==> src/rtl/shift_exec_pkg.sv <==
// Shared types and helpers for the shift execute stage: decoded op encoding,
// funct3 constants and the shift-amount width for a given XLEN.
package shift_exec_pkg;

   typedef enum logic [1:0] {
      OP_SLL = 2'd0,
      OP_SRL = 2'd1,
      OP_SRA = 2'd2,
      OP_ILL = 2'd3
   } op_e;

   localparam logic [2:0] F3_SLL = 3'b001;
   localparam logic [2:0] F3_SR  = 3'b101;

   function automatic int shamt_width(input int xlen);
      if (xlen >= 128)
         return 7;
      else if (xlen >= 64)
         return 6;
      else
         return 5;
   endfunction

endpackage

==> src/rtl/shift.sv <==
// Existing combinational log-stage barrel shifter; LEFT selects direction and
// arith requests sign fill on right shifts.
module Shift
   import shift_exec_pkg::*;
#(
   parameter int XLEN = 32,
   parameter bit LEFT = 1'b1
) (
   input  logic [XLEN-1:0]              a,
   input  logic [shamt_width(XLEN)-1:0] shamt,
   input  logic                         arith,
   output logic [XLEN-1:0]              result
);
   localparam int SHW = shamt_width(XLEN);

   logic [XLEN-1:0] stage;
   logic            fill;

   // Each shamt bit enables one power-of-two stage; right shifts OR in the
   // sign bits over the vacated positions when fill is requested.
   always_comb begin
      stage = a;
      fill  = !LEFT && arith && a[XLEN-1];
      for (int i = 0; i < SHW; i++) begin
         if (shamt[i]) begin
            if (LEFT)
               stage = stage << (1 << i);
            else
               stage = (stage >> (1 << i)) |
                       (fill ? ~({XLEN{1'b1}} >> (1 << i)) : '0);
         end
      end
      result = stage;
   end

endmodule

==> src/rtl/shift_exec_stage_word_adjust.sv <==
// W-variant conditioning: 32-bit operand extension before the shift and
// sign extension of the low word after it. Only built with SHIFT_EXEC_WORD_OPS_EN.
module shift_word_adjust #(
   parameter int XLEN = 64
) (
   input  logic            word,
   input  logic            sra,
   input  logic [XLEN-1:0] a,
   output logic [XLEN-1:0] operand,
   input  logic [XLEN-1:0] raw,
   output logic [XLEN-1:0] result
);
   if (XLEN < 64) begin : g_bad_xlen
      $error("shift_word_adjust: word ops need XLEN >= 64");
   end

   always_comb begin
      operand = a;
      result  = raw;
      if (word) begin
         operand = sra ? XLEN'($signed(a[31:0])) : XLEN'(a[31:0]);
         result  = XLEN'($signed(raw[31:0]));
      end
   end

endmodule

==> src/rtl/shift_exec_stage.sv <==
// Two-stage pipelined shift execute unit with valid/ready on both sides.
// Optional W-variant support is enabled by defining SHIFT_EXEC_WORD_OPS_EN.
module shift_exec_stage
   import shift_exec_pkg::*;
#(
   parameter int XLEN  = 32,
   parameter int TAG_W = 5
) (
   input  logic             clk,
   input  logic             rst_n,
   input  logic             flush,
   input  logic             in_valid,
   output logic             in_ready,
   input  logic [2:0]       in_funct3,
   input  logic             in_funct7b5,
   input  logic             in_word,
   input  logic [XLEN-1:0]  in_a,
   input  logic [XLEN-1:0]  in_b,
   input  logic [TAG_W-1:0] in_tag,
   output logic             out_valid,
   input  logic             out_ready,
   output logic [XLEN-1:0]  out_result,
   output logic [TAG_W-1:0] out_tag,
   output logic             out_illegal
);
   localparam int SHW = shamt_width(XLEN);
   localparam logic [SHW-1:0] WORD_MASK = SHW'(31);

   if (XLEN != 32 && XLEN != 64 && XLEN != 128) begin : g_bad_xlen
      $error("shift_exec_stage: XLEN must be 32, 64 or 128");
   end

   op_e             dec_op;
   logic [SHW-1:0]  dec_shamt;
   logic            s1_valid;
   logic            s2_valid;
   op_e             s1_op;
   logic [XLEN-1:0] s1_a;
   logic [SHW-1:0]  s1_shamt;
   logic [TAG_W-1:0] s1_tag;
   logic            s1_adv;
   logic            s2_adv;
   logic [XLEN-1:0] sh_in;
   logic [XLEN-1:0] sh_raw;
   logic [XLEN-1:0] sh_out;
   logic [XLEN-1:0] left_res;
   logic [XLEN-1:0] right_res;
   logic [XLEN-1:0] s1_result;
   logic            unused_b;

   assign unused_b  = ^in_b[XLEN-1:SHW];
   assign s2_adv    = !s2_valid || out_ready;
   assign s1_adv    = !s1_valid || s2_adv;
   assign in_ready  = s1_adv;
   assign out_valid = s2_valid;

   // Decode and mask the shift amount at issue so S1 holds only what the
   // shifter needs.
   always_comb begin
      dec_op    = OP_ILL;
      dec_shamt = in_b[SHW-1:0];
      if (in_funct3 == F3_SLL && !in_funct7b5)
         dec_op = OP_SLL;
      else if (in_funct3 == F3_SR)
         dec_op = in_funct7b5 ? OP_SRA : OP_SRL;
`ifdef SHIFT_EXEC_WORD_OPS_EN
      if (in_word)
         dec_shamt = in_b[SHW-1:0] & WORD_MASK;
`else
      if (in_word)
         dec_op = OP_ILL;
`endif
   end

`ifdef SHIFT_EXEC_WORD_OPS_EN
   logic s1_word;

   shift_word_adjust #(.XLEN(XLEN)) u_word (
      .word    (s1_word),
      .sra     (s1_op == OP_SRA),
      .a       (s1_a),
      .operand (sh_in),
      .raw     (sh_raw),
      .result  (sh_out)
   );
`else
   assign sh_in  = s1_a;
   assign sh_out = sh_raw;
`endif

   Shift #(.XLEN(XLEN), .LEFT(1'b1)) u_left (
      .a      (sh_in),
      .shamt  (s1_shamt),
      .arith  (1'b0),
      .result (left_res)
   );

   Shift #(.XLEN(XLEN), .LEFT(1'b0)) u_right (
      .a      (sh_in),
      .shamt  (s1_shamt),
      .arith  (s1_op == OP_SRA),
      .result (right_res)
   );

   assign sh_raw    = (s1_op == OP_SLL) ? left_res : right_res;
   assign s1_result = (s1_op == OP_ILL) ? '0 : sh_out;

   // Flush wins over everything; otherwise each stage loads when the stage
   // downstream of it is free or draining this cycle.
   always_ff @(posedge clk or negedge rst_n) begin
      if (!rst_n) begin
         s1_valid    <= 1'b0;
         s2_valid    <= 1'b0;
         s1_op       <= OP_SLL;
         s1_a        <= '0;
         s1_shamt    <= '0;
         s1_tag      <= '0;
`ifdef SHIFT_EXEC_WORD_OPS_EN
         s1_word     <= 1'b0;
`endif
         out_result  <= '0;
         out_tag     <= '0;
         out_illegal <= 1'b0;
      end else if (flush) begin
         s1_valid <= 1'b0;
         s2_valid <= 1'b0;
      end else begin
         if (s1_adv) begin
            s1_valid <= in_valid;
            if (in_valid) begin
               s1_op    <= dec_op;
               s1_a     <= in_a;
               s1_shamt <= dec_shamt;
               s1_tag   <= in_tag;
`ifdef SHIFT_EXEC_WORD_OPS_EN
               s1_word  <= in_word;
`endif
            end
         end
         if (s2_adv) begin
            s2_valid <= s1_valid;
            if (s1_valid) begin
               out_result  <= s1_result;
               out_tag     <= s1_tag;
               out_illegal <= (s1_op == OP_ILL);
            end
         end
      end
   end

endmodule

==> config.mk <==
export PLATFORM = asap7
export DESIGN_NAME = shift_exec_stage
export DESIGN_NICKNAME = d
export VERILOG_FILES = /design/src/rtl/shift_exec_pkg.sv /design/src/rtl/shift.sv /design/src/rtl/shift_exec_stage_word_adjust.sv /design/src/rtl/shift_exec_stage.sv
export SDC_FILE = /design/constraint.sdc
export NUM_CORES = 1
export LEC_CHECK = 0
export ABC_AREA = 1
export BUFFER_PORTS_ARGS = -buffer_cell BUFx4_ASAP7_75t_R
export CAP_MARGIN = 15
export CORE_UTILIZATION = 45
export CORNER = TC
export CTS_BUF_LIST = BUFx2_ASAP7_75t_R
export CTS_CLUSTER_DIAMETER = 10
export DETAILED_ROUTE_END_ITERATION = 10
export PLACE_DENSITY = 0.65
export SYNTH_ARGS = -nofsm -noshare
export SYNTH_HDL_FRONTEND = slang
export SYNTH_HIERARCHICAL = 1
export SYNTH_MINIMUM_KEEP_SIZE = 0
export SYNTH_SLANG_ARGS = --single-unit
==> constraint.sdc <==
# times in ps, capacitances in fF
create_clock -name clk -period 820 [get_ports clk]
set_clock_uncertainty 10 [all_clocks]
set_input_delay 41 -clock clk [delete_from_list [all_inputs] [get_ports clk]]
set_output_delay 41 -clock clk [all_outputs]
set_load 2 [all_outputs]
# == Word level (Yosys, flattened, before mapping) ==
# Index checks and enable logic that the tools add are counted.
# totals
latchBits,0
wordCells,56
romBits,0
n_memories,0
output_inout_bits,40
ramBits,0
register_bits,84
# classes
mul,0
bitwise_logic,6
muxes,25
order_cmp,0
n_shift,0
n_eq_ne,4
div_mod_pow,0
reduce_logical,12
addsub,0
# ops
operator,count
$mux W32,17
$or A16 B32 Y32,1
$or A24 B32 Y32,1
$or A28 B32 Y32,1
$or A30 B32 Y32,1
$or A31 B32 Y32,1
$mux W2,4
$reduce_and A3 Y1,2
$eq A2 B2 Y1 const B,2
$mux W1,4
$reduce_bool A2 Y1,2
$eq A3 B1 Y1 const B,1
$eq A3 B3 Y1 const B,1
$logic_not A1 Y1,3
$logic_and A1 B1 Y1,2
$logic_not A2 Y1,1
$logic_or A1 B1 Y1,2
$not A1 Y1,1

# == Logic depth before layout (Yosys ltp) ==
# Gate-level depths: netlist of the first run.
# depth
word_depth,15
mapped_depth,14

# == Modules after synthesis ==
# The synthesis of the first run kept the hierarchy.
# by_module_without_submodules
mod,cells_each,n_inst,area_each_um2,seq_area_each_um2
shift_exec_stage,598,1,77.566,31.843
Shift at u_right,368,1,39.570,0.000
Shift at u_left,338,1,36.537,0.000

# == Least setup slack after synthesis of the first run ==
# OpenSTA, ideal clock, no wires.
# synth_timing
path_type,register to register
startpoint,register s1_op[1]
endpoint,register out_result[5]
setup_ps,26.0
path_buffers,2
path_stages_with_launch,13
t_arrival_ps,323.0
setup_slack_ps,461.0
cell_sequence,DFFASRHQNx1 -> BUFx2 -> BUFx2 -> NOR2x1 -> AND2x2 -> NAND2x1 -> AOI21x1 -> OAI21x1 -> NAND2x2 -> INVx1 -> AOI21x1 -> NOR2x1 -> OAI21x1
# synth_via
elab_chain_len,14
# synth_rtl
item,line_no,text
from (decl),shift_exec_stage.sv:37,op_e s1_op;
from (signal assigned),shift_exec_stage.sv:131,s1_op <= dec_op;
$eq A2 B2 Y1 (*),shift_exec_stage.sv:101,".arith (s1_op == OP_SRA),"
$logic_and A1 B1 Y1 (*),shift.sv:23,fill = !LEFT && arith && a[XLEN-1];
$mux W32,shift.sv:30,(fill ? ~({XLEN{1'b1}} >> (1 << i)) : '0);
$or A31 B32 Y32,shift.sv:29,stage = (stage >> (1 << i)) |
$mux W32,shift.sv:25,if (shamt[i]) begin
$or A30 B32 Y32,shift.sv:29,
$mux W32,shift.sv:25,
$mux W32 (*),shift.sv:25,
$or A24 B32 Y32 (*),shift.sv:29,
$mux W32 (*),shift.sv:25,
$or A16 B32 Y32 (*),shift.sv:29,
$mux W32 (*),shift.sv:25,
net right_res[5],shift_exec_stage.sv:47,logic [XLEN-1:0] right_res;
$mux W32 (*),shift_exec_stage.sv:105,assign sh_raw = (s1_op == OP_SLL) ? left_res : right_res;
$mux W32 (*),shift_exec_stage.sv:106,assign s1_result = (s1_op == OP_ILL) ? '0 : sh_out;
to (signal assigned),shift_exec_stage.sv:143,out_result <= s1_result;
to (decl),shift_exec_stage.sv:22,"output logic [XLEN-1:0] out_result,"
# Mark *: on every way through the listed nets, which the timed path passes. The rest lies on a longest branch.
# A chain may end at the register's enable or synchronous reset.

# == Worst setup path in the final report of the first run ==
# layout_timing
startpoint,register s1_shamt[1]
endpoint,register out_result[0]
# layout_via
elab_chain_len,9
# layout_rtl
item,line_no,text
from (decl),shift_exec_stage.sv:39,logic [SHW-1:0] s1_shamt;
from (signal assigned),shift_exec_stage.sv:133,s1_shamt <= dec_shamt;
$mux W32 (*),shift.sv:25,
$or A28 B32 Y32,shift.sv:29,
$mux W32 (*),shift.sv:25,
$or A24 B32 Y32,shift.sv:29,
$mux W32 (*),shift.sv:25,
$or A16 B32 Y32,shift.sv:29,
$mux W32 (*),shift.sv:25,
net right_res[0],shift_exec_stage.sv:47,
$mux W32 (*),shift_exec_stage.sv:105,
$mux W32 (*),shift_exec_stage.sv:106,
# Marks and branches as above.

==> impl_summary.txt, run 1 <==
----------------------------------------------------
[Finish]
  Share of final-layout standard cells stronger than drive strength 1 ... 18.8%
  Number of filler instances in the final layout ... 1859
  Area overhead of the layout relative to synthesis ... 11.5%
  Final nets ... 1588
  Utilization of the core after routing ... 50.7%
  Number of antenna repair diodes ... 0

[Global routing]
  Total track usage ... 10.1%
  Pin count of the biggest net entering global routing ... 50
  Total grt overflow ... 0
  Wire length of the first global-routing pass ... 5390 um
  Via count of the first global-routing pass ... 10.6k

[Yosys]
  Post-Synthesis Cell Area ... 154 sq um
  Sequential element share of the synthesized area ... 20.7%
  Top cell types by occurrence after synthesis ... AOI21x1 (296), OAI21x1 (252), NAND2x1 (173)
  Number of register bits inferred by synthesis ... 84
  Most common cell in the synthesized netlist ... AOI21x1
  Ranking of synthesized cells by area ... AOI21x1 (22%), DFFASRHQNx1 (21%), OAI21x1 (19%)
  Post-synthesis instance total ... 1304
  Dominant cell type by area after synthesis ... AOI21x1
  Synthesis Warnings ... 34
  Ys async rst share ... 100%
  Commonest register cell after synthesis ... DFFASRHQNx1
  Area share of the leading cell type in the synthesized netlist ... 22.5%
  Avg Synthesized Cell Area ... 0.118 sq um
  Number of distinct library cells after synthesis ... 32

[Timing]
  Final period utilization ... 62.6%
  Number of pins exceeding their max-slew limit in the final report ... 0
  Final critical path time including I/O delays and setup ... 513 ps
  Setup repair after global routing missed its margin ... no
  Slew at the pin with the worst max-slew slack ... 217 ps
  Max transition margin ... 32.1%
  Number of failing hold endpoints at the final stage ... 0
  Max Clock Freq ... 1.95 GHz
  Total setup violations reported at the end of the flow ... 0
  Sum of negative setup slack ... 0 ps

[Setup path]
  Signal arrival time at the worst endpoint ... 554 ps
  Worst-case reg-to-reg path depth ... 11
  FF-to-FF setup slack ... 307 ps
  Crit path kind ... flop to flop
  Critical Path Source Type ... flop
  Crit-path max FO ... 36
  Critical path capture point type ... flop
  Startpoint of the worst-slack reg-to-reg timing path ... s1_shamt[1]
  Endpoint required time on the critical path ... 861 ps
  Reg2Reg Capture Point ... out_result[0]

[Clock tree]
  Count of hold buffers inserted by post-cts repair ... 102
  Clock sinks ... 84
  Reg clk slew, reported paths ... 50 ps
  Number of buffers created by CTS ... 9
  Post-cts gate resize count ... 0
  Largest buffer count on any clock path ... 2
  Setup repair bufs after CTS ... 0
  Clock tree from TritonCTS ... done
  Number of H-tree branching levels ... 3
  Later-pin clock latency in the skew report ... 77 ps
  Root buf cell ... BUFx2

[Power and ir drop]
  Leakage ... 117 nW
  IR Drop Worst-Case VDD ... 1250 uV
  Final Power ... 645 uW
  Pwr per Cell Area ... 3770 nW/um^2

[Min path]
  Start point of the worst hold path ... in_valid
  Worst hold path type ... input port to flop
  Worst Hold Endpoint ... s1_a[29]
  Instance count along the most critical hold path ... 4

[Routing]
  Drt wl/cell ... 2.02 um
  DRC violations left ... 0
  Post-detailed-route via-to-cell ratio ... 6.99
  Number of optimization iterations in the first detailed-route pass ... 4
  Iteration-0 DRC count of the detailed router ... 124
  Routed wire length ... 3330 um
  Via total after detailed routing ... 11.5k
  Post-route antenna net violation count ... 0

[Die]
  Initial Utilization ... 45.5%
  Die area ... 419 sq um
  Core Area ... 338 sq um
  Die Height ... 20.5 um
  Num rows ... 68
  Number of top-level pins ... 119
  Die width ... 20.5 um

[Place]
  Final HPWL from detailed placement ... 2560 um
  Routability-driven placement congestion ratio ... 0.587
  Number of buffers added on ports ... 91

[Outcome]
  Run status ... finished, final reports clean

[Flow run]
  Number of max-capacitance violations reported ... 0

----------------------------------------------------
-- worst max path at each step --
| stage | slack (ps) | start | endpoint | cells after the start |
|---|---|---|---|---|
| finish | 307 | s1_shamt[1] | out_result[0] | 11 |
| floorplan | 461 | s1_op[1] | out_result[5] | 12 |
| CTS | 312 | s1_shamt[1] | out_result[2] | 11 |
| global placement | 323 | s1_shamt[1] | out_result[9] | 11 |
| detailed placement | 323 | s1_shamt[1] | out_result[9] | 11 |
| global route | 293 | s1_shamt[1] | out_result[9] | 11 |
-- layout make-up --
class | instances | area [sq um] | area share (%)
Timing Repair Buffer | 217 | 18.9 | 11.0
Clock inverter | 7 | 1.04 | 0.604
Inverter | 167 | 7.77 | 4.54
Multi-Input combinational cell | 946 | 103 | 60.4
Tie cell | 84 | 3.67 | 2.15
Tap cell | 136 | 3.97 | 2.32
Clock buffer | 9 | 0.656 | 0.383
Sequential cell | 84 | 31.8 | 18.6
-- placed cells by master (no fill, tap or decap), drive strengths merged --
| master | count |
|---|---|
| AND2 | 6 |
| AND3 | 13 |
| AND4 | 1 |
| AO21 | 9 |
| AOI21 | 296 |
| BUF | 226 |
| CKINVDC | 2 |
| DFFASRHQN | 84 |
| INV | 172 |
| NAND2 | 188 |
| NAND3 | 3 |
| NOR2 | 123 |
| NOR3 | 43 |
| OA21 | 10 |
| OAI21 | 252 |
| OR4 | 1 |
| TIEHI | 84 |
| XOR2 | 1 |
-- metrics by stage --
stage	hold slack (ps)	instances	worst slack [ps]	instance area, sq um
6_report	5.78	1650	307	171
3_3_place_gp	46.7	1529	323	162
5_1_grt	0.156	1650	293	171
2_1_floorplan	9.84	1386	461	157
3_5_place_dp	46.8	1529	323	162
4_1_cts	0.0852	1647	312	171
-- metal layers --
layer	share of wire [%]	GRT usage [%]	wire length, um
M4	7.2	1.93	241
M3	50	20.4	1680
M5	1.5	1.51	49
M7	0	0	0
M2	41	25.0	1360
M6	0	0	0
-- registers in the layout, summed over array words and instances (netlist names) --
name / count
out_illegal: 1
out_result: 32
out_tag: 5
out_valid: 1
s1_a: 32
s1_op: 2
s1_shamt: 5
s1_tag: 5
s1_valid: 1
-- kinds of logic (layout without fill, tap and decap cells) --
family / count (synthesis) / in the layout / synth area share (%)
other cells: 2 / 84 / 0.0569
xor+xnor: 1 / 1 / 0.104
flops: 84 / 84 / 20.7
buf+inv: 272 / 400 / 11.9
simple gates: 378 / 378 / 24.4
compound gates: 567 / 567 / 42.8
-- worst max-delay path, stage by stage (launching register included) --
cell	delay [ps]
DFFASRHQNx1	73
INVx3	69
INVx2	117
AOI21x1	51
OAI21x1	22
AOI21x1	30
OAI21x1	17
NAND2x1	19
INVx1	13
AOI21x1	14
NOR2x1	21
OAI21x1	15
-- report_power, final --
group | switching, mW | internal, mW
combinational | 0.295 | 0.148
clock | 0.0494 | 0.0158
sequential | 0.00771 | 0.130
No activity file was read; power rests on OpenSTA's default activity.
==> run 2, diff against run 1 <==
--- a/config.mk
+++ b/config.mk
@@ -13,7 +13,7 @@
 export CTS_BUF_LIST = BUFx2_ASAP7_75t_R
 export CTS_CLUSTER_DIAMETER = 10
 export DETAILED_ROUTE_END_ITERATION = 10
-export PLACE_DENSITY = 0.65
+export PLACE_DENSITY = 0.68
 export SYNTH_ARGS = -nofsm -noshare
 export SYNTH_HDL_FRONTEND = slang
 export SYNTH_HIERARCHICAL = 1
==> constraint.sdc (replaced) <==
# times in ps, capacitances in fF
create_clock -name clk -period 430 [get_ports clk]
set_clock_uncertainty 10 [all_clocks]
set_input_delay 21.5 -clock clk [delete_from_list [all_inputs] [get_ports clk]]
set_output_delay 21.5 -clock clk [all_outputs]
set_load 2 [all_outputs]
==> run 2 against run 1 <==
  * Critical path depth grew 1
  * Via count grew 2.4%
  * Final cell count increased by 3.4%
  * First-iteration DRC count rose by 68%
  * Core utilization up 1.3 points
  * Register-to-register slack lost 270 ps
  * Sequential share of layout area down 0.48 points
  * Worst hold slack improved by 4.7 ps
==> impl_summary.txt, run 2 (same netlist as run 1, synthesis figures left out) <==
----------------------------------------------------
[Setup path]
  Endpoint required time on the critical path ... 475 ps (-386 ps)
  FF-to-FF setup slack ... 35 ps (-272 ps)
  Worst setup path endpoint ... out_result[17]
  Worst-case reg-to-reg path depth ... 12 (+1)
  Largest stage delay on the critical path ... 71 ps (-47 ps)
  Critical Path Source Type ... flop
  Crit-path cells ... INVx3 > BUFx3 > NAND2x1 > AOI21x1 > OAI21x1 > AOI21x1 > NOR2x1 > AOI21x1 > INVx1 > AOI21x1 > NOR2x1 > OAI21x1
  Crit-path max FO ... 21 (-42%)
  Worst setup path start ... s1_shamt[0]
  Slowest stage cell, crit path ... DFFASRHQNx1
  Signal arrival time at the worst endpoint ... 440 ps (-114 ps)
  Startpoint of the worst-slack reg-to-reg timing path ... s1_shamt[0]
  Critical Path Most Common Cell ... AOI21x1
  Crit path kind ... flop to flop
  Critical path capture point type ... flop
  Reg2Reg Capture Point ... out_result[17]

[Timing]
  Max transition margin ... 47.8% (+16 points)
  Sum of negative setup slack ... 0 ps (unchanged)
  Slew at the pin with the worst max-slew slack ... 167 ps (-50.1 ps)
  Final critical path time including I/O delays and setup ... 395 ps (-118 ps)
  Final period utilization ... 91.9% (+29 points)
  Total setup violations reported at the end of the flow ... 0 (unchanged)
  Number of failing hold endpoints at the final stage ... 0 (unchanged)
  Setup repair after global routing missed its margin ... no
  Worst slack on hold paths ... 10.5 ps (+4.71 ps)
  Max Clock Freq ... 2.53 GHz (+30%)
  Number of pins exceeding their max-slew limit in the final report ... 0 (unchanged)

[Routing]
  Drt wl/cell ... 2.01 um (about the same)
  Iteration-0 DRC count of the detailed router ... 208 (+68%)
  DRC violations left ... 0 (unchanged)
  Number of optimization iterations in the first detailed-route pass ... 3 (-1)
  Routed wire length ... 3440 um (+3.3%)
  Post-detailed-route via-to-cell ratio ... 6.92 (-0.98%)
  Via total after detailed routing ... 11.8k (+2.4%)
  Post-route antenna net violation count ... 0 (unchanged)

[Global routing]
  Pin count of the biggest net entering global routing ... 68 (+36%)
  Via count of the first global-routing pass ... 11.0k (+4.0%)
  Total grt overflow ... 0 (unchanged)
  Wire length of the first global-routing pass ... 5640 um (+4.7%)
  Total track usage ... 10.5% (+0.48 points)

[Finish]
  Share of final-layout standard cells stronger than drive strength 1 ... 21.7% (+2.9 points)
  Final standard cell count with taps included and fillers excluded ... 1706 (+3.4%)
  Number of antenna repair diodes ... 0 (unchanged)
  Number of filler instances in the final layout ... 1785 (-4.0%)
  Most common library cell in the layout ignoring fill and taps ... AOI21x1
  Area overhead of the layout relative to synthesis ... 14.4%
  Biggest registers after layout ... out_result x32, s1_a x32
  Final nets ... 1647 (+3.7%)
  Most used cells in the layout excluding fill and tap cells ... AOI21x1 (296), OAI21x1 (252), NAND2x1 (173)

[Clock tree]
  Count of hold buffers inserted by post-cts repair ... 147 (+44%)
  Root buf cell ... BUFx2
  Clock sinks ... 84 (unchanged)
  Later-pin clock latency in the skew report ... 74 ps (-3 ps)
  Number of buffers created by CTS ... 9 (unchanged)
  Number of H-tree branching levels ... 3 (unchanged)
  Largest buffer count on any clock path ... 2 (unchanged)
  Reg clk slew, reported paths ... 41 ps (-9 ps)
  Setup repair bufs after CTS ... 0 (unchanged)
  Clock tree from TritonCTS ... done

[Die]
  Initial Utilization ... 45.5% (unchanged)
  Number of top-level pins ... 119 (unchanged)
  Num rows ... 68 (unchanged)
  Core Area ... 338 sq um (unchanged)
  Die area ... 419 sq um (unchanged)
  Die Height ... 20.5 um (unchanged)
  Die width ... 20.5 um (unchanged)

[Place]
  Final HPWL from detailed placement ... 2610 um (+2.3%)
  Routability-driven placement congestion ratio ... 0.588 (+0.15%)
  Number of buffers added on ports ... 91 (unchanged)
  Placed Instances ... 1542 (+0.85%)

[Power and ir drop]
  Switching part of the total power ... 54.1% (-0.45 points)
  Relative contribution of combinational cells to total power ... 70.2% (+1.6 points)
  Part of the power in the clock network ... 8.3% (-1.8 points)
  IR Drop Worst-Case VDD ... 1840 uV (+48%)
  Internal Dissipation ... 559 uW (+91%)
  P_sw ... 658 uW (+87%)
  Reg power frac ... 21.6% (+0.3 points)
  Leakage ... 124 nW (+6.6%)
  Final Power ... 1.22 mW (+89%)
  Pwr per Cell Area ... 6920 nW/um^2 (+84%)

[Outcome]
  Run status ... finished, final reports clean

[Min path]
  Worst hold path type ... input port to flop

[Flow run]
  Number of max-capacitance violations reported ... 0 (unchanged)

----------------------------------------------------
[run 2: cell types whose count changed in the layout (fill, tap and decap cells not counted), sizes merged]
cell     change
INV          -1
CKINVDC      -2
BUF         +59
[run 2: worst min-delay path by stage]
stage | startpoint | to | slack (ps) | cells after the start
after detailed placement | rst_n | out_tag[2] | 44 | 1
after global placement | rst_n | s1_tag[0] | 44 | 1
after global routing | in_b[2] | s1_shamt[2] | 0.05 | 6
after CTS | rst_n | out_tag[2] | 0.2 | 5
final | in_funct3[1] | s1_op[1] | 10 | 7
after floorplan | rst_n | out_illegal | -10 | 0
[run 2: layout make-up]
cell class / count / area (sq um) / area share [%]
Clock buffer: 9 / 0.656 / 0.373
Clock inverter: 4 / 0.248 / 0.141
Inverter: 167 / 7.77 / 4.42
Multi-Input combinational cell: 946 / 103 / 58.8
Sequential cell: 84 / 31.8 / 18.1
Tap cell: 136 / 3.97 / 2.26
Tie cell: 84 / 3.67 / 2.09
Timing Repair Buffer: 276 / 24.2 / 13.8
[run 2: critical path, delay by kind of cell (launching register included)]
family,cells,cell delay [ps]
AOI/OAI and AO/OA,6,117
buffers and inverters,3,108
DFF,1,71
and+or+nand+nor,3,61
[run 2: power groups by stage]
| stage | Sequential (mW) | Combinational, mW | Clock [mW] |
|---|---|---|---|
| after floorplan | 0.267 | 0.724 | 0 |
| after global placement | 0.269 | 0.826 | 0 |
| after detailed placement | 0.270 | 0.832 | 0 |
| after CTS | 0.263 | 0.854 | 0.104 |
| after global routing | 0.265 | 0.899 | 0.112 |
| final | 0.263 | 0.854 | 0.101 |
[run 2: through the flow]
step,area (sq um),util [%],worst slack [ps]
floorplan,157,-,71.0
global placement,164,48.5,41.5
detailed placement,164,48.5,40.9
CTS,176,51.9,36.9
global route,176,52.0,21.4
finish,176,52.0,34.7
[run 2: routing by layer]
| layer | global-route usage, % | wire length (um) |
|---|---|---|
| M5 | 1.88 | 56 |
| M4 | 2.59 | 292 |
| M2 | 25.4 | 1340 |
| M7 | 0 | 0 |
| M6 | 0 | 0 |
| M3 | 21.4 | 1740 |
==> run 3, diff against run 2 <==
--- a/config.mk
+++ b/config.mk
@@ -8,6 +8,7 @@
 export ABC_AREA = 1
 export BUFFER_PORTS_ARGS = -buffer_cell BUFx4_ASAP7_75t_R
 export CAP_MARGIN = 15
+export CORE_ASPECT_RATIO = 0.6
 export CORE_UTILIZATION = 45
 export CORNER = TC
 export CTS_BUF_LIST = BUFx2_ASAP7_75t_R
==> run 3 against run 2 <==
  * Core utilization increased by 1.3 points
  * Non-clock buffer count increased by 37
  * Final cell count grew 0.47%
  * Fmax increased by 0.63%
  * Register-to-register slack better by 2 ps
  * Count of clock-buffer cells in the layout is the same
  * Design area increased by 1.4%
  * Via count rose by 5.1%
  * Die area increased by 0.58%
  * First-iteration DRC count rose by 35%
  * Largest cell class unchanged
==> impl_summary.txt, run 3 (same netlist as run 1, synthesis figures left out) <==
----------------------------------------------------
[Clock tree]
  Number of buffers created by CTS ... 9 (unchanged)
  Later-pin clock latency in the skew report ... 77 ps (+3 ps)
  Setup repair bufs after CTS ... 0 (unchanged)
  Clock sinks ... 84 (unchanged)
  Number of H-tree branching levels ... 3 (unchanged)
  Root buf cell ... BUFx2
  Reg clk slew, reported paths ... 48 ps (+7 ps)
  Count of hold buffers inserted by post-cts repair ... 166 (+13%)
  Largest buffer count on any clock path ... 2 (unchanged)
  Clock tree from TritonCTS ... done

[Die]
  Initial Utilization ... 46.0% (+0.51 points)
  Die area ... 422 sq um (+0.58%)
  Num rows ... 52 (-24%)
  Die Height ... 16.3 um (-20%)
  Number of top-level pins ... 119 (unchanged)
  Die width ... 25.9 um (+26%)
  Core Area ... 334 sq um (-1.1%)

[Finish]
  Area overhead of the layout relative to synthesis ... 16.0%
  Number of antenna repair diodes ... 0 (unchanged)
  Biggest registers after layout ... out_result x32, s1_a x32
  Most used cells in the layout excluding fill and tap cells ... AOI21x1 (296), OAI21x1 (252), BUFx2 (190)
  Final nets ... 1684 (+2.2%)
  Share of final-layout standard cells stronger than drive strength 1 ... 23.6% (+1.9 points)
  Most common library cell in the layout ignoring fill and taps ... AOI21x1

[Setup path]
  Critical path capture point type ... flop
  Endpoint required time on the critical path ... 475 ps (about the same)
  Crit path kind ... flop to flop
  Startpoint of the worst-slack reg-to-reg timing path ... s1_shamt[0]
  Critical Path Source Type ... flop
  FF-to-FF setup slack ... 37 ps (+2 ps)
  Signal arrival time at the worst endpoint ... 438 ps (-2 ps)
  Worst-case reg-to-reg path depth ... 11 (-1)
  Reg2Reg Capture Point ... out_result[5]
  Crit-path max FO ... 33 (+57%)

[Min path]
  Worst Hold Endpoint ... s1_a[17]
  Instance count along the most critical hold path ... 6 (-1)
  Worst hold path type ... input port to flop
  Start point of the worst hold path ... in_a[17]

[Power and ir drop]
  Final Power ... 1.26 mW (+3.5%)
  Pwr per Cell Area ... 7070 nW/um^2 (+2.1%)
  IR Drop Worst-Case VDD ... 2340 uV (+27%)
  Leakage ... 128 nW (+2.6%)

[Routing]
  Post-detailed-route via-to-cell ratio ... 7.24 (+4.6%)
  Via total after detailed routing ... 12.4k (+5.1%)
  Routed length on M2 ... 1520 um (+13%)
  Routed wire length ... 3660 um (+6.3%)
  Detail Route M3 WL ... 1670 um (-4.0%)
  Number of optimization iterations in the first detailed-route pass ... 4 (+1)
  Post-route antenna net violation count ... 0 (unchanged)
  M4 wire length ... 392 um (+34%)
  DRC violations left ... 0 (unchanged)
  Drt wl/cell ... 2.13 um (+5.8%)
  Iteration-0 DRC count of the detailed router ... 281 (+35%)

[Timing]
  Fin worst setup slack ... 37.2 ps (+2.46 ps)
  Total setup violations reported at the end of the flow ... 0 (unchanged)
  Max transition margin ... 39.4% (-8.4 points)
  Final critical path time including I/O delays and setup ... 393 ps (-2.46 ps)
  Setup repair after global routing missed its margin ... no
  Max Clock Freq ... 2.55 GHz (+0.63%)
  Number of failing hold endpoints at the final stage ... 0 (unchanged)
  Number of pins exceeding their max-slew limit in the final report ... 0 (unchanged)
  Slew at the pin with the worst max-slew slack ... 194 ps (+27.0 ps)
  Sum of negative setup slack ... 0 ps (unchanged)
  Final period utilization ... 91.4% (-0.57 points)

[Global routing]
  Wire length of the first global-routing pass ... 5800 um (+2.8%)
  Pin count of the biggest net entering global routing ... 70 (+2.9%)
  Total grt overflow ... 0 (unchanged)
  Via count of the first global-routing pass ... 11.3k (+2.8%)
  Total track usage ... 10.8% (+0.21 points)

[Place]
  Routability-driven placement congestion ratio ... 0.607 (+3.3%)
  Number of buffers added on ports ... 91 (unchanged)
  Pre-CTS WS ... 53.5 ps (+12.6 ps)
  Final HPWL from detailed placement ... 2800 um (+7.1%)

[Flow run]
  Number of max-capacitance violations reported ... 0 (unchanged)

[Outcome]
  Run status ... finished, final reports clean

----------------------------------------------------
## run 3: cell types whose count changed in the layout (fill, tap and decap cells not counted), moves of 2 or more
cell   before  now
INVx2      11    9
BUFx3      21   27
INVx4       0    2
BUFx2     159  190
## run 3: power breakdown
part           internal, mW  switching, mW  leakage, nW
clock                0.0300         0.0936         1.35
sequential            0.247         0.0158         14.5
combinational         0.296          0.578          112
## run 3: area by class of cell
cell class / count / area [sq um]
Clock buffer: 9 / 0.656
Tie cell: 84 / 3.67
Tap cell: 104 / 3.03
Timing Repair Buffer: 313 / 27.0
Sequential cell: 84 / 31.8
Inverter: 167 / 7.77
Multi-Input combinational cell: 946 / 103
Fill cell: 1815 / 156
Clock inverter: 7 / 0.846
## run 3: metrics by stage
step | cell area (sq um) | util (%) | hold WS (ps) | instances
2_1_floorplan | 157 | - | -9.66 | 1386
3_3_place_gp | 163 | 48.9 | 45.5 | 1516
3_5_place_dp | 163 | 48.9 | 46.1 | 1516
4_1_cts | 177 | 53.0 | 0.113 | 1698
5_1_grt | 178 | 53.3 | 0.364 | 1714
6_report | 178 | 53.3 | 6.27 | 1714
## run 3: per-layer routing
metal  vias to the layer above  track usage (%)  part of all wire [%]
M1                        4789                -                     -
M2                        6897             27.5                    42
M3                         640             19.8                    46
M4                          82             3.52                    11
M5                           0             1.65                   1.8
M6                           0                0                     0
M7                           -                0                     0
## run 3: how the worst max path moves through the flow
stage | from | end | slack [ps] | cells after the start
2_1_floorplan | s1_op[1] | out_result[5] | 71 | 12
3_3_place_gp | s1_shamt[0] | out_result[5] | 55 | 11
3_5_place_dp | s1_shamt[0] | out_result[29] | 54 | 12
4_1_cts | s1_shamt[0] | out_result[29] | 45 | 12
5_1_grt | s1_shamt[0] | out_result[5] | 27 | 11
6_report | s1_shamt[0] | out_result[5] | 37 | 11
## run 3: critical path, stage by stage, from the launching register on
cell         delay [ps]
DFFASRHQNx1          73
INVx3                31
BUFx6f               43
NAND2x1              26
AOI21x1              24
NAND2x1              22
NAND2x1              30
AND3x1               32
INVx1                13
NOR2x1               15
NOR2x1               19
OAI21x1              15
